Note: the PDK is modified. The flow below ran on IHP SG13G2 with a modified .lib file, in which the cells' delays, pin capacitances and power were randomly rescaled. The results are therefore not those of the original IHP SG13G2. The other PDK files (.lef, .gds, wire RC) are unchanged.

$ cat src/rtl/simple_fetch_if.sv
// simple_fetch_if: bundles the PC-block, instruction-memory and decode-side
// signals of the fetch front end.
//   pc / pcStall / redirect           : branch/PC block handshake
//   imemReq / imemAddr / imemGnt      : instruction-memory request channel
//   imemRvalid / imemRdata            : instruction-memory response channel
//   instrValid / instrReady / instr / instrPc : decode-side valid/ready stream
// master: the fetch unit.  slave: the surrounding environment.
interface simple_fetch_if #(
  parameter int unsigned ADDR_SIZE  = 20,
  parameter int unsigned INSTR_SIZE = 32
);
  logic [ADDR_SIZE-1:0]  pc;
  logic                  pcStall;
  logic                  redirect;
  logic                  imemReq;
  logic [ADDR_SIZE-1:0]  imemAddr;
  logic                  imemGnt;
  logic                  imemRvalid;
  logic [INSTR_SIZE-1:0] imemRdata;
  logic                  instrValid;
  logic                  instrReady;
  logic [INSTR_SIZE-1:0] instr;
  logic [ADDR_SIZE-1:0]  instrPc;

  modport master (
    input  pc, redirect, imemGnt, imemRvalid, imemRdata, instrReady,
    output pcStall, imemReq, imemAddr, instrValid, instr, instrPc
  );

  modport slave (
    output pc, redirect, imemGnt, imemRvalid, imemRdata, instrReady,
    input  pcStall, imemReq, imemAddr, instrValid, instr, instrPc
  );
endinterface

$ cat src/rtl/simple_fetch.sv
// simple_fetch: instruction fetch front end. Issues one instruction-memory
// read per PC value, buffers responses with their fetch address in a small
// FIFO and presents them to decode. A redirect squashes buffered and
// in-flight fetches.
// Ports:
//   clk    : clock, all state updates on the rising edge
//   reset  : synchronous active-high reset
//   fetch  : simple_fetch_if.master (PC, imem request/response, decode stream)
module simple_fetch #(
  parameter int unsigned ADDR_SIZE  = 20,
  parameter int unsigned INSTR_SIZE = 32,
  parameter int unsigned DEPTH      = 2
) (
  input  logic           clk,
  input  logic           reset,
  simple_fetch_if.master fetch
);

  localparam int unsigned PTR_W = $clog2(DEPTH);
  localparam int unsigned CNT_W = $clog2(DEPTH) + 1;

  typedef enum logic [1:0] {
    S_REQ  = 2'd0,
    S_WAIT = 2'd1,
    S_DROP = 2'd2
  } state_t;

  state_t                 r_state;
  logic [ADDR_SIZE-1:0]   r_inflight_pc;
  logic [PTR_W-1:0]       r_rd_ptr;
  logic [PTR_W-1:0]       r_wr_ptr;
  logic [CNT_W-1:0]       r_count;
  logic [INSTR_SIZE-1:0]  r_mem_instr [DEPTH];
  logic [ADDR_SIZE-1:0]   r_mem_pc    [DEPTH];

  logic w_req;
  logic w_grant;
  logic w_push;
  logic w_valid;
  logic w_pop;

  // Request only with FIFO room; a redirect masks the request so the stale PC is never fetched
  assign w_req   = !reset && (r_state == S_REQ) && !fetch.redirect &&
                   (r_count < CNT_W'(DEPTH));
  assign w_grant = w_req && fetch.imemGnt;
  assign w_push  = !reset && (r_state == S_WAIT) && fetch.imemRvalid && !fetch.redirect;
  assign w_valid = !reset && (r_count != '0);
  assign w_pop   = w_valid && fetch.instrReady;

  // PC block advances on a grant and always loads on a redirect; held during reset
  assign fetch.pcStall    = reset || (!w_grant && !fetch.redirect);
  assign fetch.imemReq    = w_req;
  assign fetch.imemAddr   = fetch.pc;
  assign fetch.instrValid = w_valid;
  assign fetch.instr      = r_mem_instr[r_rd_ptr];
  assign fetch.instrPc    = r_mem_pc[r_rd_ptr];

  // Fetch state machine and FIFO bookkeeping
  always_ff @(posedge clk) begin
    if (reset) begin
      r_state       <= S_REQ;
      r_inflight_pc <= '0;
      r_rd_ptr      <= '0;
      r_wr_ptr      <= '0;
      r_count       <= '0;
    end else begin
      case (r_state)
        S_REQ: begin
          if (w_grant) begin
            r_state       <= S_WAIT;
            r_inflight_pc <= fetch.pc;
          end
        end
        S_WAIT: begin
          // A response arriving with the redirect completes the outstanding
          // read (it is dropped, not pushed), so nothing is left to wait for.
          if (fetch.imemRvalid) begin
            r_state <= S_REQ;
          end else if (fetch.redirect) begin
            r_state <= S_DROP;
          end
        end
        S_DROP: begin
          if (fetch.imemRvalid) begin
            r_state <= S_REQ;
          end
        end
        default: r_state <= S_REQ;
      endcase

      // Flush wins over any simultaneous push or pop
      if (fetch.redirect) begin
        r_rd_ptr <= '0;
        r_wr_ptr <= '0;
        r_count  <= '0;
      end else begin
        if (w_push) begin
          r_wr_ptr <= r_wr_ptr + PTR_W'(1);
        end
        if (w_pop) begin
          r_rd_ptr <= r_rd_ptr + PTR_W'(1);
        end
        case ({w_push, w_pop})
          2'b10:   r_count <= r_count + CNT_W'(1);
          2'b01:   r_count <= r_count - CNT_W'(1);
          default: r_count <= r_count;
        endcase
      end
    end
  end

  // FIFO storage, unreset: contents are only observed while the count says valid
  always_ff @(posedge clk) begin
    if (w_push) begin
      r_mem_instr[r_wr_ptr] <= fetch.imemRdata;
      r_mem_pc[r_wr_ptr]    <= r_inflight_pc;
    end
  end

endmodule

$ cat src/flat_wrapper.sv
// flat-port wrapper written by rule: the top's interface ports become plain ports
module simple_fetch_flat 
#(
  parameter int unsigned ADDR_SIZE  = 20,
  parameter int unsigned INSTR_SIZE = 32,
  parameter int unsigned DEPTH      = 2
)
  (clk, reset, fetch_pc, fetch_redirect, fetch_imemGnt, fetch_imemRvalid, fetch_imemRdata, fetch_instrReady, fetch_pcStall, fetch_imemReq, fetch_imemAddr, fetch_instrValid, fetch_instr, fetch_instrPc);
  simple_fetch_if #(.ADDR_SIZE(ADDR_SIZE), .INSTR_SIZE(INSTR_SIZE)) fetch_i ();
  input  logic clk;
  input  logic reset;
  input wire logic [$bits(fetch_i.pc)-1:0] fetch_pc;
  input wire logic [$bits(fetch_i.redirect)-1:0] fetch_redirect;
  input wire logic [$bits(fetch_i.imemGnt)-1:0] fetch_imemGnt;
  input wire logic [$bits(fetch_i.imemRvalid)-1:0] fetch_imemRvalid;
  input wire logic [$bits(fetch_i.imemRdata)-1:0] fetch_imemRdata;
  input wire logic [$bits(fetch_i.instrReady)-1:0] fetch_instrReady;
  output wire logic [$bits(fetch_i.pcStall)-1:0] fetch_pcStall;
  output wire logic [$bits(fetch_i.imemReq)-1:0] fetch_imemReq;
  output wire logic [$bits(fetch_i.imemAddr)-1:0] fetch_imemAddr;
  output wire logic [$bits(fetch_i.instrValid)-1:0] fetch_instrValid;
  output wire logic [$bits(fetch_i.instr)-1:0] fetch_instr;
  output wire logic [$bits(fetch_i.instrPc)-1:0] fetch_instrPc;
  assign fetch_i.pc = fetch_pc;
  assign fetch_i.redirect = fetch_redirect;
  assign fetch_i.imemGnt = fetch_imemGnt;
  assign fetch_i.imemRvalid = fetch_imemRvalid;
  assign fetch_i.imemRdata = fetch_imemRdata;
  assign fetch_i.instrReady = fetch_instrReady;
  assign fetch_pcStall = fetch_i.pcStall;
  assign fetch_imemReq = fetch_i.imemReq;
  assign fetch_imemAddr = fetch_i.imemAddr;
  assign fetch_instrValid = fetch_i.instrValid;
  assign fetch_instr = fetch_i.instr;
  assign fetch_instrPc = fetch_i.instrPc;
  simple_fetch #(.ADDR_SIZE(ADDR_SIZE), .INSTR_SIZE(INSTR_SIZE), .DEPTH(DEPTH)) u_core (.clk(clk), .reset(reset), .fetch(fetch_i));
endmodule
$ cat config.mk
export PLATFORM = ihp-sg13g2
export DESIGN_NAME = simple_fetch_flat
export DESIGN_NICKNAME = d
export VERILOG_FILES = /design/src/rtl/simple_fetch_if.sv /design/src/rtl/simple_fetch.sv /design/src/flat_wrapper.sv
export SDC_FILE = /design/constraint.sdc
export NUM_CORES = 1
export LEC_CHECK = 0
export BUFFER_PORTS_ARGS = -buffer_cell sg13g2_buf_4
export CAP_MARGIN = 20
export CORE_AREA = 20 20 169 172
export DETAILED_ROUTE_END_ITERATION = 10
export DIE_AREA = 0 0 189 192
export LIB_FILES = /design/modified/sg13g2_stdcell_typ_1p20V_25C.lib
export PLACE_DENSITY = 0.74
export SYNTH_ARGS = -nofsm -noshare
export SYNTH_HDL_FRONTEND = slang
export SYNTH_SLANG_ARGS = --single-unit
$ cat constraint.sdc
create_clock -name clk -period 1.2 [get_ports clk]
set_clock_uncertainty 0.2 [all_clocks]
set_input_delay 0.06 -clock clk [delete_from_list [all_inputs] [get_ports clk]]
set_output_delay 0.06 -clock clk [all_outputs]
set_load 0.01 [all_outputs]
$ cat ihp-sg13g2_excerpts/config.mk
# Some lines of ihp-sg13g2/config.mk
# The design's config.mk overrides what is set with ?=.
export DONT_USE_CELLS += \
sg13g2_lgcp_1 \
sg13g2_sighold \
sg13g2_slgcp_1 \
sg13g2_dfrbp_2
export IO_PLACER_V ?= Metal2
export IO_PLACER_H ?= Metal3
export CORE_MARGIN ?= 17.5
export PLACE_DENSITY ?= 0.65
export MIN_ROUTING_LAYER    ?= Metal2
export MAX_ROUTING_LAYER    ?= Metal5
$ cat ihp-sg13g2_excerpts/tech.lef
# Some lines of ihp-sg13g2/lef/sg13g2_tech.lef
LAYER Metal1
  TYPE ROUTING ;
  DIRECTION HORIZONTAL ;
  PITCH 0.42 ;
  WIDTH 0.16 ;
END Metal1
LAYER Metal2
  TYPE ROUTING ;
  DIRECTION VERTICAL ;
  PITCH 0.48 ;
  WIDTH 0.20 ;
END Metal2
LAYER Metal3
  TYPE ROUTING ;
  DIRECTION HORIZONTAL ;
  PITCH 0.42 ;
  WIDTH 0.20 ;
END Metal3
LAYER Metal4
  TYPE ROUTING ;
  DIRECTION VERTICAL ;
  PITCH 0.48 ;
  WIDTH 0.20 ;
END Metal4
LAYER Metal5
  TYPE ROUTING ;
  DIRECTION HORIZONTAL ;
  PITCH 0.42 ;
  WIDTH 0.20 ;
END Metal5
# Some lines of ihp-sg13g2/lef/sg13g2_stdcell.lef
SITE CoreSite
  CLASS CORE ;
  SIZE 0.48 BY 3.78 ;
END CoreSite
$ cat ihp-sg13g2_excerpts/setRC.tcl
# Some lines of ihp-sg13g2/setRC.tcl
# Resistance in kohm and capacitance in pF, per um of wire. Final timing uses extracted values instead.
set_layer_rc -layer Metal2 -resistance 2.53519E-03 -capacitance 1.69121E-04
set_layer_rc -layer Metal3 -resistance 1.54329E-03 -capacitance 1.82832E-04
set_layer_rc -layer Metal4 -resistance 6.31424E-04 -capacitance 1.66454E-04
set_layer_rc -layer Metal5 -resistance 6.84051E-04 -capacitance 8.57431E-05
set_wire_rc -signal -resistance 2.07259E-03 -capacitance 1.73072E-04
set_wire_rc -clock -resistance 2.48603E-03 -capacitance 1.44812E-04
$ cat ihp-sg13g2_excerpts/modified/cells.lib
/* modified .lib: these are not the original PDK's values */
/* Excerpt of the modified library that the flow read. Cells: for some kinds of gate, the type with
   the most total area after synthesis (run 1). Some cells of the worst setup path after layout (run
   1) are included. Delay tables are given for some arcs of that path, cut to the rows and columns
   near its slews and loads. Where several tables fit an arc's edges, the slowest sets its delay;
   tables that set no delay on this path are left out. Further tables are examples, with their first
   few index points only. Everything else is left out. */
/* /design/modified/sg13g2_stdcell_typ_1p20V_25C.lib (modified) */
library (sg13g2_stdcell_typ_1p20V_25C) {
  delay_model : table_lookup;
  capacitive_load_unit (1,pf);
  leakage_power_unit : "1pW";
  time_unit : "1ns";
  voltage_unit : "1V";
  input_threshold_pct_fall : 50;
  input_threshold_pct_rise : 50;
  nom_voltage : 1.2;
  output_threshold_pct_fall : 50;
  output_threshold_pct_rise : 50;
  slew_lower_threshold_pct_fall : 20;
  slew_lower_threshold_pct_rise : 20;
  slew_upper_threshold_pct_fall : 80;
  slew_upper_threshold_pct_rise : 80;
  power_lut_template (POWER_7x7ds1) {
    variable_1 : input_transition_time;
    variable_2 : total_output_net_capacitance;
  }
  lu_table_template (TIMING_DELAY_7x7ds1) {
    variable_1 : input_net_transition;
    variable_2 : total_output_net_capacitance;
  }
  power_lut_template (passive_POWER_7x1ds1) {
    variable_1 : input_transition_time;
  }
  cell (sg13g2_a21o_1) {
    area : 12.7008;
    pin (X) {
      direction : "output";
      function : "((A1*A2)+B1)";
      timing () {
        related_pin : "A1";
        timing_sense : positive_unate;
        timing_type : combinational;
        when : "!B1";
        cell_fall (TIMING_DELAY_7x7ds1) {
          index_1 ("0.0186, 0.0966");
          index_2 ("0.001, 0.0234, 0.039");
          values ( \
            "0.1178, 0.199258, 0.244965", \
            "0.15605, 0.238374, 0.284307" \
          );
        }
      }
    }
    pin (A1) {
      direction : "input";
      capacitance : 0.00388614;
    }
    pin (A2) {
      direction : "input";
      capacitance : 0.0040145;
    }
    pin (B1) {
      direction : "input";
      capacitance : 0.00376323;
    }
  }
  cell (sg13g2_a21oi_1) {
    area : 9.072;
    cell_leakage_power : 303.364;
    pin (Y) {
      direction : "output";
      function : "!((A1*A2)+B1)";
    }
    pin (A1) {
      direction : "input";
      capacitance : 0.00430991;
    }
    pin (A2) {
      direction : "input";
      capacitance : 0.00436077;
    }
    pin (B1) {
      direction : "input";
      capacitance : 0.00411595;
    }
  }
  cell (sg13g2_and2_1) {
    area : 9.072;
    cell_leakage_power : 273.844;
    pin (X) {
      direction : "output";
      function : "(A*B)";
      timing () {
        related_pin : "A";
        timing_sense : positive_unate;
        timing_type : combinational;
        cell_rise (TIMING_DELAY_7x7ds1) {
          index_1 ("0.0186, 0.0966");
          index_2 ("0.001, 0.0234");
          values ( \
            "0.0576788, 0.117521", \
            "0.0856839, 0.146373" \
          );
        }
      }
    }
    pin (A) {
      direction : "input";
      capacitance : 0.00236458;
    }
    pin (B) {
      direction : "input";
      capacitance : 0.00235859;
    }
  }
  cell (sg13g2_buf_16) {
    area : 45.36;
    cell_leakage_power : 3449.62;
    pin (X) {
      direction : "output";
      function : "A";
      internal_power () {
        related_pin : "A";
        rise_power (POWER_7x7ds1) {
          index_1 ("0.0186, 0.0966");
          index_2 ("0.001, 0.3744");
          values ( \
            "0.0937568, 0.104336", \
            "0.0922825, 0.0996252" \
          );
        }
      }
    }
    pin (A) {
      direction : "input";
      capacitance : 0.0179024;
    }
  }
  cell (sg13g2_buf_2) {
    area : 9.072;
    pin (X) {
      direction : "output";
      function : "A";
      timing () {
        related_pin : "A";
        timing_sense : positive_unate;
        timing_type : combinational;
        cell_fall (TIMING_DELAY_7x7ds1) {
          index_1 ("0.0186, 0.0966");
          index_2 ("0.001, 0.0468");
          values ( \
            "0.052501, 0.105408", \
            "0.0837027, 0.137728" \
          );
        }
      }
    }
    pin (A) {
      direction : "input";
      capacitance : 0.00275022;
    }
  }
  cell (sg13g2_dfrbpq_1) {
    area : 48.9888;
    cell_leakage_power : 1449.87;
    pin (Q) {
      direction : "output";
      function : "IQ";
    }
    pin (CLK) {
      direction : "input";
      capacitance : 0.00276968;
      internal_power () {
        rise_power (passive_POWER_7x1ds1) {
          index_1 ("0.0186, 0.0966");
          values ( \
            "0.0176749, 0.0170568" \
          );
        }
      }
    }
    pin (D) {
      direction : "input";
      capacitance : 0.00141962;
    }
    pin (RESET_B) {
      direction : "input";
      capacitance : 0.00508666;
    }
    ff (IQ,IQN) {
      clear : "RESET_B'";
      clocked_on : "CLK";
      next_state : "D";
    }
  }
  cell (sg13g2_dfrbpq_2) {
    area : 50.8032;
    pin (Q) {
      direction : "output";
      function : "IQ";
      timing () {
        related_pin : "CLK";
        timing_sense : non_unate;
        timing_type : rising_edge;
        cell_fall (TIMING_DELAY_7x7ds1) {
          index_1 ("0.0186, 0.0966, 0.174");
          index_2 ("0.001, 0.0468");
          values ( \
            "0.196819, 0.270419", \
            "0.24116, 0.314675", \
            "0.271032, 0.344541" \
          );
        }
      }
    }
    pin (CLK) {
      direction : "input";
      capacitance : 0.00277906;
    }
    pin (D) {
      direction : "input";
      capacitance : 0.00142328;
    }
    pin (RESET_B) {
      direction : "input";
      capacitance : 0.00513072;
    }
    ff (IQ,IQN) {
      clear : "RESET_B'";
      clocked_on : "CLK";
      next_state : "D";
    }
  }
  cell (sg13g2_inv_1) {
    area : 5.4432;
    cell_leakage_power : 88.8345;
    pin (Y) {
      direction : "output";
      function : "!(A)";
      timing () {
        related_pin : "A";
        timing_sense : negative_unate;
        timing_type : combinational;
        cell_rise (TIMING_DELAY_7x7ds1) {
          index_1 ("0.0186, 0.0966");
          index_2 ("0.001, 0.0234");
          values ( \
            "0.0236494, 0.0976314", \
            "0.0458084, 0.146486" \
          );
        }
      }
    }
    pin (A) {
      direction : "input";
      capacitance : 0.00381371;
    }
  }
  cell (sg13g2_mux2_1) {
    area : 18.144;
    cell_leakage_power : 509.922;
    pin (X) {
      direction : "output";
      function : "(!S*A0)+(S*A1)";
      timing () {
        related_pin : "A0";
        timing_sense : positive_unate;
        timing_type : combinational;
        cell_rise (TIMING_DELAY_7x7ds1) {
          index_1 ("0.0186, 0.0966, 0.174");
          index_2 ("0.001, 0.0234, 0.039");
          values ( \
            "0.0614324, 0.116346, 0.150862", \
            "0.0890472, 0.144219, 0.178811", \
            "0.107839, 0.163705, 0.198408" \
          );
        }
      }
      internal_power () {
        related_pin : "S";
        rise_power (POWER_7x7ds1) {
          index_1 ("0.0186, 0.0966, 0.174");
          index_2 ("0.001, 0.0234");
          values ( \
            "0.00889523, 0.00926822", \
            "0.00880572, 0.0091598", \
            "0.00877515, 0.00905984" \
          );
        }
      }
    }
    pin (A0) {
      direction : "input";
      capacitance : 0.00339227;
    }
    pin (A1) {
      direction : "input";
      capacitance : 0.00351922;
    }
    pin (S) {
      direction : "input";
      capacitance : 0.00616138;
    }
  }
  cell (sg13g2_nand3_1) {
    area : 9.072;
    cell_leakage_power : 129.034;
    pin (Y) {
      direction : "output";
      function : "!(A*B*C)";
      timing () {
        related_pin : "C";
        timing_sense : negative_unate;
        timing_type : combinational;
        cell_fall (TIMING_DELAY_7x7ds1) {
          index_1 ("0.0966, 0.174, 0.3294");
          index_2 ("0.001, 0.0234");
          values ( \
            "0.0886954, 0.239426", \
            "0.106881, 0.267696", \
            "0.131876, 0.316109" \
          );
        }
      }
    }
    pin (A) {
      direction : "input";
      capacitance : 0.00339813;
    }
    pin (B) {
      direction : "input";
      capacitance : 0.0035512;
    }
    pin (C) {
      direction : "input";
      capacitance : 0.00351542;
    }
  }
  cell (sg13g2_nor2b_1) {
    area : 9.072;
    cell_leakage_power : 325.645;
    pin (Y) {
      direction : "output";
      function : "!(A+!B_N)";
    }
    pin (A) {
      direction : "input";
      capacitance : 0.00274807;
    }
    pin (B_N) {
      direction : "input";
      capacitance : 0.00212997;
    }
  }
  cell (sg13g2_nor3_2) {
    area : 16.3296;
    pin (Y) {
      direction : "output";
      function : "!(A+B+C)";
      timing () {
        related_pin : "A";
        timing_sense : negative_unate;
        timing_type : combinational;
        cell_rise (TIMING_DELAY_7x7ds1) {
          index_1 ("0.0186, 0.0966");
          index_2 ("0.001, 0.0468");
          values ( \
            "0.061442, 0.241571", \
            "0.0835036, 0.265646" \
          );
        }
      }
    }
    pin (A) {
      direction : "input";
      capacitance : 0.00541411;
    }
    pin (B) {
      direction : "input";
      capacitance : 0.00540669;
    }
    pin (C) {
      direction : "input";
      capacitance : 0.00523754;
    }
  }
  cell (sg13g2_or2_2) {
    area : 10.8864;
    cell_leakage_power : 322.788;
    pin (X) {
      direction : "output";
      function : "(A+B)";
      timing () {
        related_pin : "A";
        timing_sense : positive_unate;
        timing_type : combinational;
        cell_rise (TIMING_DELAY_7x7ds1) {
          index_1 ("0.0186, 0.0966");
          index_2 ("0.001, 0.0468, 0.078");
          values ( \
            "0.0958715, 0.198989, 0.261851", \
            "0.155696, 0.25992, 0.322757" \
          );
        }
      }
    }
    pin (A) {
      direction : "input";
      capacitance : 0.00341397;
    }
    pin (B) {
      direction : "input";
      capacitance : 0.00317425;
    }
  }
  cell (sg13g2_tiehi) {
    area : 7.2576;
    cell_leakage_power : 102.777;
    pin (L_HI) {
      direction : "output";
      function : "1";
    }
  }
  cell (sg13g2_xnor2_1) {
    area : 14.5152;
    cell_leakage_power : 375.9;
    pin (Y) {
      direction : "output";
      function : "!(A^B)";
      timing () {
        related_pin : "A";
        timing_sense : non_unate;
        timing_type : combinational;
        cell_rise (TIMING_DELAY_7x7ds1) {
          index_1 ("0.0186, 0.0966, 0.174");
          index_2 ("0.001, 0.0234");
          values ( \
            "0.0761545, 0.260981", \
            "0.114713, 0.306016", \
            "0.138666, 0.344914" \
          );
        }
      }
    }
    pin (A) {
      direction : "input";
      capacitance : 0.00730833;
    }
    pin (B) {
      direction : "input";
      capacitance : 0.0066148;
    }
  }
}
Results with the modified .lib:
# Use of the excerpt's cells after synthesis (run 1)
# synth_cells_by_type
cell,n,area_um2
dfrbpq_1,131,6417.5
mux2_1,179,3247.8
buf_16,6,272.2
nor2b_1,25,226.8
a21oi_1,4,36.3
and2_1,3,27.2
buf_2,3,27.2
a21o_1,2,25.4
inv_1,4,21.8
nand3_1,2,18.1
nor3_2,1,16.3
xnor2_1,1,14.5
or2_2,1,10.9
tiehi,1,7.3
other types (11),50,450.0
all cells,413,10819.3

# Slew, load and delay along the final worst setup path (run 1)
# With extracted wires. A load is pins plus wire; the timer also models wire resistance, so a delay can differ from the table's value at that load.
# layout_launch
kind,reg-to-output
launch_clock_arrival_ns,0.3081
# layout_path_arcs
cell,pins,edges,wire_delay_in_ns,input_transition_ns,output_load_pF,cell_delay_ns
dfrbpq_2,CLK to Q,rise to fall,0.0000,0.0203,0.0191,0.2267
nor3_2,A to Y,fall to rise,0.0003,0.0494,0.0126,0.1158
nand3_1,C to Y,rise to fall,0.0002,0.0988,0.0077,0.1343
buf_2,A to X,fall to fall,0.0001,0.0941,0.0077,0.0906
a21o_1,A1 to X,fall to fall,0.0001,0.0234,0.0056,0.1369
buf_4,A to X,fall to fall,0.0000,0.0438,0.0136,0.0716
# layout_capture
arrival_ns,1.0848
t_required_ns,0.9400
slack_ns,-0.1448

Results with the modified .lib:
==> flow_summary_export.csv, run 1 <==
group,metric,value,unit
outcome,status,"finished with violations",
outcome,failed_checks,"fanout limit, setup timing",
setup_path,cpPeakStageDelay,0.23,ns
clock_network,htree_levels,5,
sta,tightest_slew,0.225,ns
floorplan,die_y,192,µm
global_route,grt_overflow,0,
routing,wl_metal2,11900,µm
cells_and_area,multiInputGateArea,3780,µm²
sta,drv_fanout,1,
setup_path,crit_path_top_delay_cell,"dfrbpq_2",
global_route,grt_antenna_before_repair,0,
routing,dr.pass1.iters,4,
cells_and_area,fin_util,78.1,%
routing,wl,21500,µm
placed_design,dpl_cell_area,13700,µm²
power_and_ir_drop,combinationalPowerShare,6.1,%
logic_synthesis,synth.avg_cell_area,26.2,µm²
floorplan,core,21900,µm²
global_route,grt_pass1_vias,4623,
routing,dr_wl_metal3,9490,µm
placed_design,place_hpwl,15100,µm
logic_synthesis,synth_area,10800,µm²
setup_path,path_class,"reg -> out",
setup_path,crit_chain,"nor3_2, nand3_1, buf_2, a21o_1, buf_4",
sta,timing.final.ws_setup,-0.145,ns
routing,via_per_inst,4.97,
logic_synthesis,synth_commonest_cells,"mux2_1, dfrbpq_1, buf_1",
sta,fin_crit,1.34,ns
sta,setup_violations,69,
cells_and_area,synthToLayoutAreaGrowth,58.3,%
power_and_ir_drop,ir_drop,0.00875,V
clock_network,ctsRootBufferMaster,"buf_8",
clock_network,insertion_delay,0.31,ns
sta,fin_crit_sh,112,%
power_and_ir_drop,pwr-share-clk,37.6,%
logic_synthesis,seq_area_frac_synth,59.3,%
cells_and_area,ff_latch_area,6420,µm²
placed_design,place_congestion,0.572,
global_route,grt_max_degree,17,
sta,slew_violations,0,
cells_and_area,final_design_area_no_fill,17100,µm²
floorplan,boundaryPins,133,
logic_synthesis,syn_inst,413,
power_and_ir_drop,power_density,1040,nW/µm²
power_and_ir_drop,power.switching,2.04,mW
power_and_ir_drop,seqPwrFrac,56.3,%
cells_and_area,antenna_cells,0,
placed_design,io_buffers,132,
logic_synthesis,synthFlopType,"dfrbpq_1",
floorplan,die_area,36300,µm²
floorplan,rows,39,
routing,drt_iter0_markers,177,
power_and_ir_drop,leakagePower,1100,nW
logic_synthesis,ys_seq_elements,131,
logic_synthesis,synth_area_leader_cell,"dfrbpq_1",
power_and_ir_drop,p_int,15.8,mW
cells_and_area,fin_cells,812,
clock_network,clock_sinks,131,
logic_synthesis,synth_warnings,1,
floorplan,tapCellCount,0,
global_route,grt_usage,7.78,%
sta,setup_tns,-2.15,ns
routing,routed-via-count,4034,
logic_synthesis,synth_most_common_cell,"mux2_1",
power_and_ir_drop,power,17.9,mW
logic_synthesis,synth_top_area_share,59.3,%
floorplan,die_x,189,µm
setup_path,required,0.94,ns
job,drv_cap,0,
power_and_ir_drop,switching_share,11.4,%
logic_synthesis,yosys-top-cells-area,"dfrbpq_1, mux2_1, buf_16, nor2b_1, buf_1",
global_route,grt_pass1_wl,31900,µm
sta,rsz0062_at_grt,"yes",
setup_path,crit_path_start_kind,"register",
setup_path,cp-end-kind,"output port",
clock_network,cts_buffers,49,
setup_path,arrival,1.08,ns
setup_path,cp_max_fo,4,
sta,max_freq,744,MHz
floorplan,start_util,49.3,%
clock_network,cts_tree,"done",
sta,max-slew-margin-rel,91.0,%
routing,drcViolationCount,0,
logic_synthesis,synth_cell_types,25,
routing,metal4_length,113,µm
clock_network,path_clk_slew,0.02,ns
placed_design,place_inst,675,
min_path,hp-class,"in -> reg",
clock_network,clock_path_buffers,3,
cells_and_area,nets,869,
cells_and_area,n_fill_cell,736,
routing,ant_nets,0,
routing,drt-wirelength-per-cell,26.5,µm
cells_and_area,drive_gt1_share,29.4,%
sta,hold_viol,0,
-- metrics by stage --
stage,hold WS [ns],setup slack [ns]
finish,0.0248,-0.145
floorplan,-0.0785,0.0635
CTS,0.0119,-0.124
detailed placement,0.0180,-0.0140
global route,0.0147,-0.198
global placement,0.00765,0.0143
-- final timing paths --
check / slack, ns / to / cells past startpoint / start
worst max register to register: -0.05 / u_core.r_mem_instr[1][9]$_DFFE_PP_ / 6 / u_core.r_state[1]$_SDFFE_PP0P_
worst max-delay path: -0.14 / fetch_pcStall / 5 / u_core.r_state[0]$_SDFFE_PP0P_
worst min register to register: 0.13 / u_core.r_mem_instr[0][3]$_DFFE_PP_ / 1 / u_core.r_mem_instr[0][3]$_DFFE_PP_
worst min-delay path: 0.02 / u_core.r_state[1]$_SDFFE_PP0P_ / 3 / fetch_imemRvalid
-- power groups by stage --
stage / clock network (mW) / registers, mW / logic [mW]
final: 6.71 / 10.1 / 1.09
after global routing: 6.98 / 10.1 / 1.16
after CTS: 6.75 / 10.1 / 1.07
after detailed placement: 0 / 10.1 / 0.900
after global placement: 0 / 10.1 / 0.889
after floorplan: 0 / 10.1 / 0.396
-- area by class of cell --
class                      count  area share, %
tie                          131           5.55
inverter                       4          0.127
sequential                   131           37.5
multi-input combinational    232           22.1
clock buffer                  52           8.94
timing repair buffer         262           25.8
-- layout by cell type (no fill, tap or decap), types with 3 or more instances in the layout --
master,instances
buf_8,55
and2_1,3
dfrbpq_2,4
dlygate4sd3_1,59
buf_4,133
mux2_1,179
buf_2,8
buf_1,26
tiehi,131
nor2b_1,25
a21oi_1,4
inv_1,4
dfrbpq_1,127
nor2_1,5
buf_16,33
-- sequential cells by signal, summed over array words and instances, names as in the netlist, named ones only --
signal and count:
u_core.r_count 2, u_core.r_inflight_pc 20, u_core.r_mem_instr 64, u_core.r_mem_pc 40
u_core.r_rd_ptr 1, u_core.r_state 2, u_core.r_wr_ptr 1
-- kinds of logic after synthesis --
kind of cell,count (synthesis),share of synthesized area [%]
simple gates,46,4.02
buf+inv,49,5.87
mux,179,30.0
compound gates,6,0.570
xor+xnor,1,0.134
flops,131,59.3
other cells,1,0.0671
-- worst max-delay path, delay by kind of cell (launching register included) --
kind / cells / cell delay [ns]
AND/OR/NAND/NOR: 2 / 0.25
flip-flops: 1 / 0.23
buffers and inverters: 2 / 0.16
AO/OA/AOI/OAI: 1 / 0.14
-- metal layers --
layer   share of wire, %  track usage (%)  up-vias
Metal1                 -                -     2216
Metal2                55             19.7     1797
Metal3                44             12.3       21
Metal4              0.53                0        0
Metal5                 0                0        -
-- timing repair --
action / CTS / global route
hold buffers: 59 / 0
setup endpoints to repair: 73 / 163
endpoints found under the hold margin: 100 / 0
pin swaps: 4 / 3
setup buffers: 16 / 18
resized for setup: 28 / 41
No activity file was read; power rests on OpenSTA's default activity.
==> run 2, diff against run 1 <==
--- a/config.mk
+++ b/config.mk
@@ -7,9 +7,12 @@
 export LEC_CHECK = 0
 export BUFFER_PORTS_ARGS = -buffer_cell sg13g2_buf_4
 export CAP_MARGIN = 20
-export CORE_AREA = 20 20 169 172
+export CELL_PAD_IN_SITES_DETAIL_PLACEMENT = 0
+export CELL_PAD_IN_SITES_GLOBAL_PLACEMENT = 1
+export CORE_AREA = 20 20 182 185
+export CTS_CLUSTER_SIZE = 5
 export DETAILED_ROUTE_END_ITERATION = 10
-export DIE_AREA = 0 0 189 192
+export DIE_AREA = 0 0 202 205
 export LIB_FILES = /design/modified/sg13g2_stdcell_typ_1p20V_25C.lib
 export PLACE_DENSITY = 0.74
 export SYNTH_ARGS = -nofsm -noshare
Results with the modified .lib:
==> flow_summary_export.csv, run 2 (same netlist as run 1, synthesis figures left out) <==
group,metric,value,unit
setup_path,worstReg2RegStart,"u_core.r_state[0]$_SDFFE_PP0P_",
placed_design,dp_slack,-0.0578,ns
global_route,grt_usage,6.65,%
placed_design,place_congestion,0.544,
sta,fin_crit_sh,112,%
outcome,status,"finished with violations",
clock_network,ctsRootBufferMaster,"buf_8",
cells_and_area,regMostFlops,"u_core.r_mem_instr",
sta,drv_fanout,1,
cells_and_area,antenna_cells,0,
floorplan,tapCellCount,0,
setup_path,arrival,1.09,ns
sta,tightest_slew,0.201,ns
global_route,grt_pass1_vias,4608,
routing,wl,20300,µm
cells_and_area,reg.largest.list,"u_core.r_mem_instr x64, u_core.r_mem_pc x40, u_core.r_inflight_pc x20",
outcome,failed_checks,"fanout limit, setup timing",
job,drv_cap,0,
min_path,whs_endpoint,"u_core.r_state[1]$_SDFFE_PP0P_",
power_and_ir_drop,ir_drop,0.0110,V
sta,rsz0062_at_grt,"yes",
floorplan,core,25700,µm²
min_path,min_from,"fetch_imemRvalid",
cells_and_area,layout_commonest_cell,"mux2_1",
cells_and_area,multiInputGateArea,3770,µm²
clock_network,cts_buffers,49,
clock_network,path_clk_slew,0.02,ns
sta,max_freq,741,MHz
routing,drcViolationCount,0,
min_path,hold_path_depth,3,
clock_network,htree_levels,5,
placed_design,place_hpwl,14700,µm
global_route,grt_max_degree,17,
sta,fin_crit,1.35,ns
floorplan,die_x,202,µm
sta,max-slew-margin-rel,92.0,%
min_path,hp-class,"in -> reg",
setup_path,r2r_slack,-0.03,ns
cells_and_area,nets,870,
placed_design,dpl_cell_area,13600,µm²
cells_and_area,synthToLayoutAreaGrowth,57.4,%
global_route,grt_overflow,0,
setup_path,r2r_cells,8,
power_and_ir_drop,power_density,1050,nW/µm²
setup_path,cp-end-kind,"output port",
clock_network,insertion_delay,0.31,ns
cells_and_area,largest_reg_flops,64,
floorplan,rows,42,
routing,dr.pass1.iters,4,
cells_and_area,ff_latch_area,6420,µm²
routing,routed-via-count,3902,
routing,drt_iter0_markers,88,
cells_and_area,drive_gt1_share,29.8,%
floorplan,start_util,42.1,%
setup_path,r2r_end,"u_core.r_inflight_pc[0]$_SDFFE_PP0P_",
cells_and_area,most-common-layout-cells,"mux2_1, buf_4, tiehi",
cells_and_area,fin_util,66.3,%
cells_and_area,final_design_area_no_fill,17000,µm²
routing,drt-wirelength-per-cell,24.9,µm
floorplan,die_area,41400,µm²
global_route,grt_antenna_before_repair,0,
routing,ant_nets,0,
sta,timing.final.ws_setup,-0.149,ns
floorplan,boundaryPins,133,
sta,hold_ws,0.0105,ns
setup_path,path_class,"reg -> out",
sta,slew_violations,0,
routing,via_per_inst,4.80,
power_and_ir_drop,leakagePower,1480,nW
setup_path,cp_max_fo,2,
floorplan,die_y,205,µm
clock_network,cts_tree,"done",
global_route,grt_pass1_wl,31300,µm
setup_path,crit_path_start_kind,"register",
placed_design,io_buffers,132,
setup_path,required,0.94,ns
sta,hold_viol,0,
sta,setup_violations,123,
cells_and_area,n_fill_cell,1126,
power_and_ir_drop,power,17.9,mW
clock_network,clock_path_buffers,3,
clock_network,clock_sinks,131,
## run 2: how the worst max path moves through the flow
stage / from / end / slack, ns / cells past startpoint
floorplan: u_core.r_state[1]$_SDFFE_PP0P_ / u_core.r_mem_pc[1][10]$_DFFE_PP_ / 0.06 / 6
global placement: u_core.r_state[0]$_SDFFE_PP0P_ / u_core.r_mem_instr[0][3]$_DFFE_PP_ / -0.01 / 5
detailed placement: u_core.r_state[0]$_SDFFE_PP0P_ / u_core.r_mem_pc[0][15]$_DFFE_PP_ / -0.06 / 5
CTS: u_core.r_state[1]$_SDFFE_PP0P_ / fetch_pcStall / -0.15 / 6
global route: u_core.r_state[0]$_SDFFE_PP0P_ / fetch_pcStall / -0.22 / 6
finish: u_core.r_state[0]$_SDFFE_PP0P_ / fetch_pcStall / -0.15 / 6
## run 2: area by class of cell
| class | count | share of cell area (%) |
|---|---|---|
| tie cells | 131 | 5.58 |
| flip-flops and latches | 131 | 37.7 |
| clock buffers | 52 | 8.99 |
| inverters | 4 | 0.128 |
| repair buffers | 263 | 25.5 |
| multi-input cells | 232 | 22.1 |
## run 2: repair_timing
action	CTS	global route
pin swaps	4	4
endpoints found under the setup margin	100	158
setup buffers	8	20
endpoints found under the hold margin	109	0
resized for setup	36	50
hold buffers	58	0
## run 2: metrics by stage
step	instances	TNS [ns]
2_1_floorplan	543	0
3_3_place_gp	676	-0.0893
3_5_place_dp	676	-0.774
4_1_cts	794	-3.38
5_1_grt	813	-13.08
6_report	813	-2.40
## run 2: report_power, final
| part | internal [mW] | switching (mW) |
|---|---|---|
| Combinational | 0.750 | 0.328 |
| Clock | 5.10 | 1.62 |
| Sequential | 9.96 | 0.0871 |
## run 2: metal layers
layer / routed length [µm] / track usage, % / share of wire (%) / up-vias
Metal1: - / - / - / 2220
Metal2: 11200 / 16.0 / 55 / 1670
Metal3: 9000 / 11.1 / 44 / 12
Metal4: 57 / 0 / 0.28 / 0
Metal5: 0 / 0 / 0 / -
## run 2: worst max-delay path, cell delays in order, from the launching register on
cell      delay [ns]
dfrbpq_2        0.21
buf_2           0.07
nor3_2          0.10
nand3_1         0.11
buf_4           0.08
a21o_1          0.13
buf_4           0.07
==> run 3, diff against run 2 <==
--- a/config.mk
+++ b/config.mk
@@ -9,12 +9,12 @@
 export CAP_MARGIN = 20
 export CELL_PAD_IN_SITES_DETAIL_PLACEMENT = 0
 export CELL_PAD_IN_SITES_GLOBAL_PLACEMENT = 1
-export CORE_AREA = 20 20 182 185
+export CORE_AREA = 20 20 175 178
 export CTS_CLUSTER_SIZE = 5
 export DETAILED_ROUTE_END_ITERATION = 10
-export DIE_AREA = 0 0 202 205
+export DIE_AREA = 0 0 195 198
 export LIB_FILES = /design/modified/sg13g2_stdcell_typ_1p20V_25C.lib
-export PLACE_DENSITY = 0.74
+export PLACE_DENSITY = 0.77
 export SYNTH_ARGS = -nofsm -noshare
 export SYNTH_HDL_FRONTEND = slang
 export SYNTH_SLANG_ARGS = --single-unit
==> constraint.sdc (replaced) <==
create_clock -name clk -period 1.4 [get_ports clk]
set_clock_uncertainty 0.2 [all_clocks]
set_input_delay 0.07 -clock clk [delete_from_list [all_inputs] [get_ports clk]]
set_output_delay 0.07 -clock clk [all_outputs]
set_load 0.01 [all_outputs]
Results with the modified .lib:
==> flow_summary_export.csv, run 3 (same netlist as run 1, synthesis figures left out) <==
group,metric,value,unit
floorplan,die_x,195,µm
setup_path,crit_path_start_kind,"register",
min_path,hold_path_depth,3,
placed_design,place_congestion,0.584,
min_path,hp-class,"in -> reg",
setup_path,arrival,1.31,ns
outcome,failed_checks,"fanout limit",
cells_and_area,most-common-layout-cells,"mux2_1, buf_4, tiehi",
floorplan,start_util,45.2,%
sta,fin_crit,1.34,ns
sta,tightest_slew,0.199,ns
power_and_ir_drop,leakagePower,1330,nW
global_route,grt_usage,7.32,%
setup_path,required,1.38,ns
global_route,grt_antenna_before_repair,0,
routing,wl_metal2,11500,µm
sta,hold_viol,0,
global_route,grt_max_degree,17,
power_and_ir_drop,ir_drop,0.00813,V
setup_path,cp_max_fo,6,
routing,dr.pass1.iters,4,
cells_and_area,antenna_cells,0,
sta,setup_tns,0,ns
routing,drt-wirelength-per-cell,26.3,µm
setup_path,crit_path_top_delay_cell,"dfrbpq_2",
outcome,status,"finished with violations",
placed_design,place_hpwl,15000,µm
cells_and_area,layout_commonest_cell,"mux2_1",
setup_path,cpPeakStageDelay,0.23,ns
sta,max_freq,747,MHz
clock_network,ctsRootBufferMaster,"buf_8",
setup_path,r2r_slack,0.06,ns
cells_and_area,n_fill_cell,1048,
clock_network,htree_levels,5,
routing,metal4_length,13,µm
floorplan,rows,41,
setup_path,r2r_end,"u_core.r_mem_instr[0][22]$_DFFE_PP_",
sta,fin_crit_sh,95.6,%
floorplan,die_area,38600,µm²
clock_network,path_clk_slew,0.02,ns
cells_and_area,regMostFlops,"u_core.r_mem_instr",
routing,wl,20500,µm
floorplan,tapCellCount,0,
routing,routed-via-count,3894,
sta,drv_fanout,1,
floorplan,boundaryPins,133,
sta,setup_violations,0,
routing,ant_nets,0,
routing,dr_wl_metal3,9050,µm
cells_and_area,drive_gt1_share,27.3,%
routing,via_per_inst,4.99,
min_path,min_from,"fetch_pc[6]",
sta,rsz0062_at_grt,"no",
setup_path,cp-end-kind,"register",
global_route,grt_overflow,0,
routing,drcViolationCount,0,
cells_and_area,largest_reg_flops,64,
power_and_ir_drop,power_density,960,nW/µm²
setup_path,path_class,"reg -> reg",
job,drv_cap,0,
clock_network,cts_buffers,49,
cells_and_area,synthToLayoutAreaGrowth,47.2,%
cells_and_area,nets,838,
routing,drt_iter0_markers,105,
placed_design,dp_slack,0.0433,ns
min_path,whs_endpoint,"u_core.r_inflight_pc[6]$_SDFFE_PP0P_",
setup_path,r2r_cells,6,
setup_path,timing.critical_path.buf_inv,3,
cells_and_area,reg.largest.list,"u_core.r_mem_instr x64, u_core.r_mem_pc x40, u_core.r_inflight_pc x20",
global_route,grt_pass1_wl,31900,µm
sta,slew_violations,0,
setup_path,crit_chain,"nor2b_2, nand4_1, buf_2, buf_4, buf_1, mux2_1",
sta,max-slew-margin-rel,92.0,%
global_route,grt_pass1_vias,4529,
floorplan,core,24000,µm²
clock_network,insertion_delay,0.31,ns
sta,timing.final.ws_setup,0.0620,ns
floorplan,die_y,198,µm
placed_design,io_buffers,132,
clock_network,clock_sinks,131,
setup_path,worstReg2RegStart,"u_core.r_state[0]$_SDFFE_PP0P_",
clock_network,clock_path_buffers,3,
setup_path,critPathTopFamily,"buffers and inverters",
clock_network,cts_tree,"done",
[run 3: metrics by stage]
| stage | cell area, µm² | hold WS [ns] | total power [mW] | util (%) | std cells |
|---|---|---|---|---|---|
| floorplan | 11800 | -0.0685 | 8.98 | - | 543 |
| global placement | 13400 | 0.0167 | 9.42 | 55.9 | 668 |
| detailed placement | 13400 | 0.0205 | 9.43 | 55.9 | 668 |
| CTS | 15900 | 0.0267 | 15.4 | 66.4 | 778 |
| global route | 15900 | 0.0288 | 15.6 | 66.5 | 781 |
| finish | 15900 | 0.0516 | 15.3 | 66.5 | 781 |
[run 3: worst max path at each step]
stage,from,endpoint,depth (start not counted)
final,u_core.r_state[0]$_SDFFE_PP0P_,u_core.r_mem_instr[0][22]$_DFFE_PP_,6
after global routing,u_core.r_count[1]$_SDFFE_PP0P_,fetch_pcStall,5
after CTS,u_core.r_state[0]$_SDFFE_PP0P_,u_core.r_mem_pc[0][12]$_DFFE_PP_,5
after detailed placement,u_core.r_state[0]$_SDFFE_PP0P_,u_core.r_mem_pc[0][12]$_DFFE_PP_,5
after global placement,u_core.r_state[0]$_SDFFE_PP0P_,u_core.r_mem_pc[0][14]$_DFFE_PP_,5
after floorplan,u_core.r_state[1]$_SDFFE_PP0P_,u_core.r_mem_pc[1][10]$_DFFE_PP_,6
[run 3: where the power goes]
| group | switching (mW) | internal (mW) |
|---|---|---|
| clock network | 1.42 | 4.37 |
| logic | 0.280 | 0.612 |
| registers | 0.0753 | 8.54 |
[run 3: area by class of cell]
cell class | instances | area, µm² | share of cell area [%]
Sequential cell | 131 | 6420 | 40.3
Multi-Input combinational cell | 232 | 3770 | 23.6
Timing Repair Buffer | 231 | 3240 | 20.3
Clock buffer | 52 | 1530 | 9.61
Tie cell | 131 | 951 | 5.97
Inverter | 4 | 21.8 | 0.137
[run 3: routing by layer]
layer,up-vias,global-route usage [%],part of all wire [%]
Metal3,8,11.5,44
Metal5,-,0,0
Metal2,1742,18.6,56
Metal4,0,0,0.063
Metal1,2144,-,-
[run 3: repair_timing]
item,4_1_cts,5_1_grt
pin swaps,0,2
endpoints found under the setup margin,14,56
setup buffers,0,3
hold buffers,58,0
endpoints found under the hold margin,92,0
resized for setup,5,3
[run 3: worst reg2reg max path, stage by stage (launching register included)]
cell      delay [ns]
dfrbpq_2        0.23
nor2b_2         0.15
nand4_1         0.15
buf_2           0.10
buf_4           0.08
buf_1           0.15
mux2_1          0.13
